File: src/rtl/piso_serializer.sv
// piso_serializer: parallel-in serial-out transmitter.
// Accepts a WIDTH-bit word over a valid/ready handshake and shifts it out
// MSB first, one bit per clock, with a qualifying valid strobe and a
// last-bit marker. A new word can be taken in the last-bit cycle so that
// consecutive frames leave no gap on the serial line.
module piso_serializer #(
  parameter int WIDTH = 4
) (
  input  logic             clk,
  input  logic             reset,
  input  logic [WIDTH-1:0] din,
  input  logic             load_valid,
  output logic             load_ready,
  output logic             sout,
  output logic             sout_valid,
  output logic             last,
  output logic             busy
);

  localparam int CW = $clog2(WIDTH);

  typedef enum logic {
    IDLE  = 1'b0,
    SHIFT = 1'b1
  } state_t;

  state_t           state, state_nxt;
  logic [WIDTH-1:0] shreg, shreg_nxt;
  logic [CW-1:0]    cnt, cnt_nxt;
  logic             accept;

  // State, shift register and bit counter; reset drops any frame in flight.
  always_ff @(posedge clk or negedge reset) begin
    if (!reset) begin
      state <= IDLE;
      shreg <= '0;
      cnt   <= '0;
    end else begin
      state <= state_nxt;
      shreg <= shreg_nxt;
      cnt   <= cnt_nxt;
    end
  end

  // Next-state logic: load on accept, otherwise shift and count down.
  always_comb begin
    state_nxt = state;
    shreg_nxt = shreg;
    cnt_nxt   = cnt;
    accept    = load_valid && load_ready;
    unique case (state)
      IDLE: begin
        if (accept) begin
          state_nxt = SHIFT;
          shreg_nxt = din;
          cnt_nxt   = CW'(WIDTH - 1);
        end
      end
      SHIFT: begin
        if (cnt == '0) begin
          // Last bit on the wire: either chain the next word or go idle.
          if (accept) begin
            shreg_nxt = din;
            cnt_nxt   = CW'(WIDTH - 1);
          end else begin
            state_nxt = IDLE;
            shreg_nxt = '0;
            cnt_nxt   = '0;
          end
        end else begin
          shreg_nxt = {shreg[WIDTH-2:0], 1'b0};
          cnt_nxt   = cnt - CW'(1);
        end
      end
      default: begin
        state_nxt = IDLE;
        shreg_nxt = '0;
        cnt_nxt   = '0;
      end
    endcase
  end

  // Outputs decoded purely from registered state (no path from din/load_valid).
  always_comb begin
    load_ready = 1'b1;
    sout       = 1'b0;
    sout_valid = 1'b0;
    last       = 1'b0;
    busy       = 1'b0;
    unique case (state)
      IDLE: begin
        load_ready = 1'b1;
      end
      SHIFT: begin
        sout       = shreg[WIDTH-1];
        sout_valid = 1'b1;
        busy       = 1'b1;
        last       = (cnt == '0);
        load_ready = (cnt == '0);
      end
      default: begin
        load_ready = 1'b1;
      end
    endcase
  end

endmodule

File: config.mk
export PLATFORM = ihp-sg13g2
export DESIGN_NAME = piso_serializer
export DESIGN_NICKNAME = d
export VERILOG_FILES = /design/src/rtl/piso_serializer.sv
export SDC_FILE = /design/constraint.sdc
export NUM_CORES = 1
export LEC_CHECK = 0
export BUFFER_PORTS_ARGS = -buffer_cell sg13g2_buf_2
export CAP_MARGIN = 10
export CELL_PAD_IN_SITES_DETAIL_PLACEMENT = 1
export CELL_PAD_IN_SITES_GLOBAL_PLACEMENT = 2
export CORE_AREA = 20 20 83 86
export DETAILED_ROUTE_END_ITERATION = 8
export DIE_AREA = 0 0 103 106
export HOLD_SLACK_MARGIN = 0.05
export PLACE_DENSITY = 0.46
export SLEW_MARGIN = 20
export SYNTH_ARGS = -nofsm -noshare
export SYNTH_HDL_FRONTEND = slang
export SYNTH_SLANG_ARGS = --single-unit
File: constraint.sdc
create_clock -name clk -period 1.57 [get_ports clk]
set_clock_uncertainty 0.1 [all_clocks]
set_input_delay 0.314 -clock clk [delete_from_list [all_inputs] [get_ports clk]]
set_output_delay 0.314 -clock clk [all_outputs]
set_load 0.03 [all_outputs]
==> results of run 1 <==
==> layout make-up <==
| class | count | share of cell area |
|---|---|---|
| Clock buffer | 3 | 0.0337 |
| Clock inverter | 1 | 0.00674 |
| Multi-Input combinational cell | 32 | 0.391 |
| Sequential cell | 7 | 0.425 |
| Timing Repair Buffer | 13 | 0.144 |
==> cell usage after synthesis <==
cell type	n
or2_1	1
nand2b_2	1
dfrbpq_1	7
and2_1	2
nand3_1	10
mux2_1	1
a21oi_1	2
nand2_1	3
o21ai_1	1
a22oi_1	1
nand2b_1	3
mux2_2	2
nor2_1	4
buf_1	1
nor2b_1	1
buf_8	1
buf_16	1
==> final timing paths <==
| check | startpoint | to | slack [ns] | cells past startpoint |
|---|---|---|---|---|
| setup / recovery | cnt[0] | last | 0.33 | 3 |
| max in group asynchronous | reset | cnt[1] | 1.04 | 1 |
| setup reg to reg | state | cnt[1] | 0.73 | 4 |
| hold / removal | cnt[1] | cnt[1] | 0.22 | 2 |
| min in group asynchronous | reset | shreg[1] | 0.31 | 1 |
| hold reg to reg | cnt[1] | cnt[1] | 0.22 | 2 |
==> cells in the final DEF (no fill, tap or decap) <==
| cell type | instances |
|---|---|
| mux2_2 | 2 |
| nand3_1 | 10 |
| and2_1 | 2 |
| buf_1 | 1 |
| nand2b_1 | 3 |
| o21ai_1 | 1 |
| inv_1 | 1 |
| a22oi_1 | 1 |
| nand2_1 | 3 |
| dfrbpq_1 | 7 |
| buf_2 | 15 |
| a21oi_1 | 2 |
| nand2b_2 | 1 |
| or2_1 | 1 |
| nor2b_1 | 1 |
| nor2_1 | 4 |
| mux2_1 | 1 |
==> critical path: stages, from the launching register on <==
cell,delay [ns]
dfrbpq_1,0.22
nor2_1,0.20
and2_1,0.14
buf_2,0.11
==> power breakdown <==
| group | switching (mW) | internal, mW |
|---|---|---|
| clock network | 0.0425 | 0.0396 |
| logic | 0.141 | 0.109 |
| registers | 0.0406 | 0.340 |
| total | 0.225 | 0.489 |
==> logic make-up (layout without fill, tap and decap cells) <==
family          count (synthesis)  after routing  synth area share
simple gates                   25             25             0.299
flops                           7              7             0.467
mux                             3              3            0.0790
buf+inv                         3             17             0.104
compound gates                  4              4            0.0518
==> through the flow <==
step,cells,util
final,56,0.214
after global routing,56,0.214
after CTS,56,0.214
after detailed placement,52,0.205
after global placement,52,0.205
after floorplan,42,-
==> metal layers <==
metal,vias up,GRT usage
Metal5,-,0
Metal4,0,0
Metal3,6,0.0382
Metal2,139,0.0501
Metal1,176,-
==> sequential cells by signal, indices dropped and copies added, names as in the netlist <==
signal / count
state: 1
cnt: 2
shreg: 4
==> results.md, run 1 <==
* Status: finished clean
* Crit path launch type: register
* Normalized max-slew margin at 0.915
* Gr usage total at 0.0217
* Cells after Synth at 42
* Pre-CTS WS at 0.460 ns
* Category of the critical setup timing path: reg -> out
* Power density over cell area at 884 nW/µm²
* CTS Root Buffer Type: buf_2
* Mean routed wirelength per cell at 26.5 µm
* Total CTS buffers at 3
* Final cycle utilization of the critical path at 0.793
* Top area cells in the synthesized netlist: dfrbpq_1 47%, nand3_1 12%, buf_16 6.2%
* Clock slew at the register clock pins of the worst setup and hold paths at 0.05 ns
* Placed standard-cell area at 775 µm²
* Number of placement rows at 16
* CTS tree: done
* Synth-to-layout area growth at 9.88%
* Final Max Slew Viols at 0
* Metal3 wire length at 779 µm
* GP Congestion at 0.485
* Power consumption at 0.714 mW
* Total of hold buffers inserted after clock tree synthesis at 0
* Final critical-path setup slack at 0.325 ns
* Die Footprint at 10,900 µm²
* Routed vias/inst at 5.73
* CTS H-Tree Depth at 1
* Leakage at 181 nW
* Diode insertion count for antenna repair at 0
* First-pass GRT wire length at 2.37 mm
* Non-Filler Cell Area, Final at 807 µm²
* Die W at 103 µm
* Filler cells at 300
* Cell type with the largest total area after synthesis: dfrbpq_1
* Number of cells upsized or downsized after cts at 0
* Largest fanout of any net on the critical path at 6
* Highest ir drop seen on vdd at 5070 µV
* Hold_ws at 0.217 ns
* Top achievable clock speed at 803 MHz
* Top sig layer: Metal4
* Pins over their fanout limit at 0
* Initial cell density of the core at 0.195
* Well-tap cell count at 0
* Max Root-Sink Buffers at 2
* Multi-input logic area at 316 µm²
* Post-Synthesis Cell Area at 735 µm²
* Endpoint required time on the critical path at 1.16 ns
* Maximum Capacitance Violations at 0
* Total via count in the routed design at 321
* Final Critical Period at 1.24 ns
* Arrival time at the worst endpoint at 0.83 ns
* Number of optimization iterations in the first detailed-route pass at 4
* Per-instance average area after synthesis at 17.5 µm²
* Register area share after synthesis at 0.467
* Vias in the first global route at 372
* Flops & latches, synth at 7
* Number of endpoints failing setup at the final stage at 0
* Largest net degree at the start of global routing at 9
* Net count after synthesis at 49
* Class of the tightest hold or removal check: reg -> reg
* Latest clock arrival within the worst-skew pair at 0.15 ns
* Synth unique cells at 17
* Final wirelength at 1.48 mm
* Global-route congestion overflow total at 0
* Critical Path End Type: output port
* Number of sinks driven by the clock tree at 7
* DRC at 0
* Setup repair after global routing missed its margin: no
* Vertical die dimension at 106 µm
* Slew at the pin with the worst max-slew slack at 0.214 ns
* Estimated wirelength of the detail-placed design at 1.14 mm
* Layout cell share with drive strength beyond 1 at 0.321
* Antenna violations before repair at 0
* Share of the synthesized area in the top cell type at 0.467
* Accumulated negative setup slack at 0 ns
* Fin nets at 64
* Routed length on Metal2 at 680 µm
* Buffer count from post-CTS setup fixing at 0
* Sequential cell area at 343 µm²
* Drt first-iter violations at 6
* Metal4 Routed Length at 22 µm
* Placeable core region at 3770 µm²
* Buffers on Ports at 11
* Final-report hold violation count at 0
* I/O pin cnt at 12
* Routed Antenna Nets at 0
* Synth warn at 1
Power figures use the tool's default switching activity.
==> run 2: changes to the inputs <==
ABC_AREA = 1   (was not set)
clock period = 1.05 ns   (was 1.57 ns; I/O delays follow)
==> results.md, run 2 <==
* Leakage at 181 nW (+0.35%)
* I/O pin cnt at 12 (unchanged)
* Final wirelength at 1.34 mm (-9.4%)
* Synth warn at 1 (unchanged)
* Routed Antenna Nets at 0 (unchanged)
* CTS tree: done
* Initial cell density of the core at 0.166 (-0.0284)
* Per-instance average area after synthesis at 14.6 µm² (-17%)
* Slew at the pin with the worst max-slew slack at 0.103 ns (-0.111 ns)
* Final core utilization at 0.210 (-0.00385)
* Net count after synthesis at 50 (+2.0%)
* Routed vias/inst at 5.07 (-12%)
* Vias in the first global route at 367 (-1.3%)
* Die W at 103 µm (unchanged)
* Share of the synthesized area in the top cell type at 0.546 (+0.0796)
* Metal3 wire length at 601 µm (-23%)
* Most frequent cells in the layout: 14 x buf_2, 9 x nand2_1, 7 x inv_1
* Power density over cell area at 1420 nW/µm² (+61%)
* Maximum Capacitance Violations at 0 (unchanged)
* Number of placement rows at 16 (unchanged)
* Class of the tightest hold or removal check: in -> reg
* Register area share after synthesis at 0.546 (+0.0796)
* Flops & latches, synth at 7 (unchanged)
* Share of the synthesized netlist area taken by xor and xnor gates at 0 (unchanged)
* Accumulated negative setup slack at 0 ns (unchanged)
* Total via count in the routed design at 309 (-3.7%)
* Normalized max-slew margin at 0.959 (+0.0443)
* Synth-to-layout area growth at 26.3%
* Depth of the most critical reg-to-reg path at 5 (+1)
* Cells after Synth at 43 (+2.4%)
* Max Root-Sink Buffers at 2 (unchanged)
* Status: finished clean
* Well-tap cell count at 0 (unchanged)
* Gr usage total at 0.0190 (-0.00270)
* Critical Path End Type: output port
* Cell type with the largest total area after synthesis: dfrbpq_1
* Top register by number of flip-flops: shreg
* Hold-critical path depth at 3 (+1)
* Post-synth top flop: dfrbpq_1
* Final-report hold violation count at 0 (unchanged)
* Routed length on Metal2 at 741 µm (+9.0%)
* Antenna violations before repair at 0 (unchanged)
* Diode insertion count for antenna repair at 0 (unchanged)
* Placeable core region at 3770 µm² (unchanged)
* Top area cells in the synthesized netlist: dfrbpq_1 55%, nand2_1 10%, a21oi_1 8.7%
* Final cycle utilization of the critical path at 0.938
* Category of the critical setup timing path: reg -> out
* Metal4 Routed Length at 0 µm (-100%)
* Pins over their fanout limit at 0 (unchanged)
* Compound-cell area share of the yosys netlist at 0.133 (+0.0811)
* Setup slack on the worst flop-to-flop path at 0.21 ns (-0.52 ns)
* Mean routed wirelength per cell at 22.0 µm (-17%)
* Largest fanout of any net on the critical path at 4 (-2)
* Number of optimization iterations in the first detailed-route pass at 2 (-2)
* Arrival time at the worst endpoint at 0.67 ns (-0.16 ns)
* Number of sinks driven by the clock tree at 7 (unchanged)
* Final Max Slew Viols at 0 (unchanged)
* CTS Root Buffer Type: buf_2
* Buffers on Ports at 11 (unchanged)
* Drt first-iter violations at 24 (+18)
* Highest ir drop seen on vdd at 3030 µV (-40%)
* Share of cell area taken by muxes after synthesis at 0 (-0.0790)
* Vertical die dimension at 106 µm (unchanged)
* Pre-CTS WS at 0.153 ns (-0.307 ns)
* DRC at 0 (unchanged)
* Largest net degree at the start of global routing at 8 (-1)
* Registers with the most flip-flops: shreg: 4 flops, cnt: 2 flops, state: 1 flops
* Final Critical Period at 0.984 ns
* Latest clock arrival within the worst-skew pair at 0.15 ns (about the same)
* Layout cell share with drive strength beyond 1 at 0.361 (+0.0392)
* Fin nets at 69 (+7.8%)
* Filler cells at 306 (+2.0%)
* Die Footprint at 10,900 µm² (unchanged)
* Number of endpoints failing setup at the final stage at 0 (unchanged)
* Total CTS buffers at 3 (unchanged)
* Cell Count Post-Placement at 54 (+3.8%)
* Simple-gate share of the synthesized area at 0.234 (-0.0647)
* Final critical-path setup slack at 0.0655 ns (-0.260 ns)
* Leading cell type in the layout, fill and taps excluded: buf_2
* Post-Synthesis Cell Area at 628 µm² (-15%)
* First-pass GRT wire length at 2.14 mm (-9.7%)
* Largest family of logic cells by synthesized area: simple AND/OR/NAND/NOR gates
* Estimated wirelength of the detail-placed design at 1.08 mm (-5.2%)
* Cell Count, Final, Fillers Out at 61 (+8.9%)
* Most common cell in the netlist: nand2_1
* Crit path launch type: register
* Total of hold buffers inserted after clock tree synthesis at 0 (unchanged)
* Most frequent cells after synthesis: 9 x nand2_1, 7 x dfrbpq_1, 6 x a21oi_1, 6 x inv_1
* CTS H-Tree Depth at 1 (unchanged)
* Flip-flop count of the largest register, all copies and words added at 4 (unchanged)
* Endpoint required time on the critical path at 0.74 ns (-0.42 ns)
* GP Congestion at 0.498 (+2.6%)
* Synth unique cells at 12 (-5)
* Top achievable clock speed at 1020 MHz
* Global-route congestion overflow total at 0 (unchanged)
* Clock slew at the register clock pins of the worst setup and hold paths at 0.05 ns (about the same)
## run 2: path summary, 6_finish.rpt
| kind | from | endpoint |
|---|---|---|
| hold reg to reg | shreg[0] | shreg[0] |
| setup / recovery | cnt[0] | load_ready |
| setup reg to reg | state | cnt[0] |
| max in group asynchronous | reset | shreg[2] |
| hold / removal | din[0] | shreg[0] |
| min in group asynchronous | reset | cnt[1] |
## run 2: layout make-up
class                   count  area [µm²]  share of cell area
flip-flops and latches      7         347               0.437
clock buffers               3        27.2              0.0343
multi-input cells          27         230               0.291
clock inverters             1        5.44             0.00686
inverters                   8        47.2              0.0595
repair buffers             15         136               0.172
## run 2: power breakdown
| group | switching (mW) | total [mW] | internal, mW |
|---|---|---|---|
| clock network | 0.0641 | 0.124 | 0.0593 |
| logic | 0.266 | 0.431 | 0.165 |
| registers | 0.0491 | 0.573 | 0.524 |
| total | 0.379 | 1.13 | 0.749 |
## run 2: critical path: stages (launching register included)
cell and delay (ns):
dfrbpq_2 0.21, nor2_2 0.05, nor2_2 0.10, inv_2 0.05
buf_2 0.11
## run 2: repair_timing
item / in CTS / in global routing
setup buffers: 0 / 3
endpoints found under the setup margin: 0 / 2
gates resized for setup: 0 / 4
## run 2: stage by stage
step | total power, mW | instance area, µm² | hold slack, ns
floorplan | 0.833 | 628 | 0.177
global placement | 0.980 | 728 | 0.194
detailed placement | 0.973 | 728 | 0.192
CTS | 1.10 | 760 | 0.130
global route | 1.21 | 793 | 0.129
finish | 1.13 | 793 | 0.133
## run 2: routing by layer
layer / global-route usage / vias up / share of wire
Metal1: - / 175 / -
Metal2: 0.0510 / 134 / 0.55
Metal3: 0.0283 / 0 / 0.45
Metal4: 0 / 0 / 0
Metal5: 0 / - / 0
## run 2: logic make-up after synthesis
kind of cell / count (synthesis)
AOI/OAI and AO/OA: 9
buffers and inverters: 9
DFF: 7
and+or+nand+nor: 18
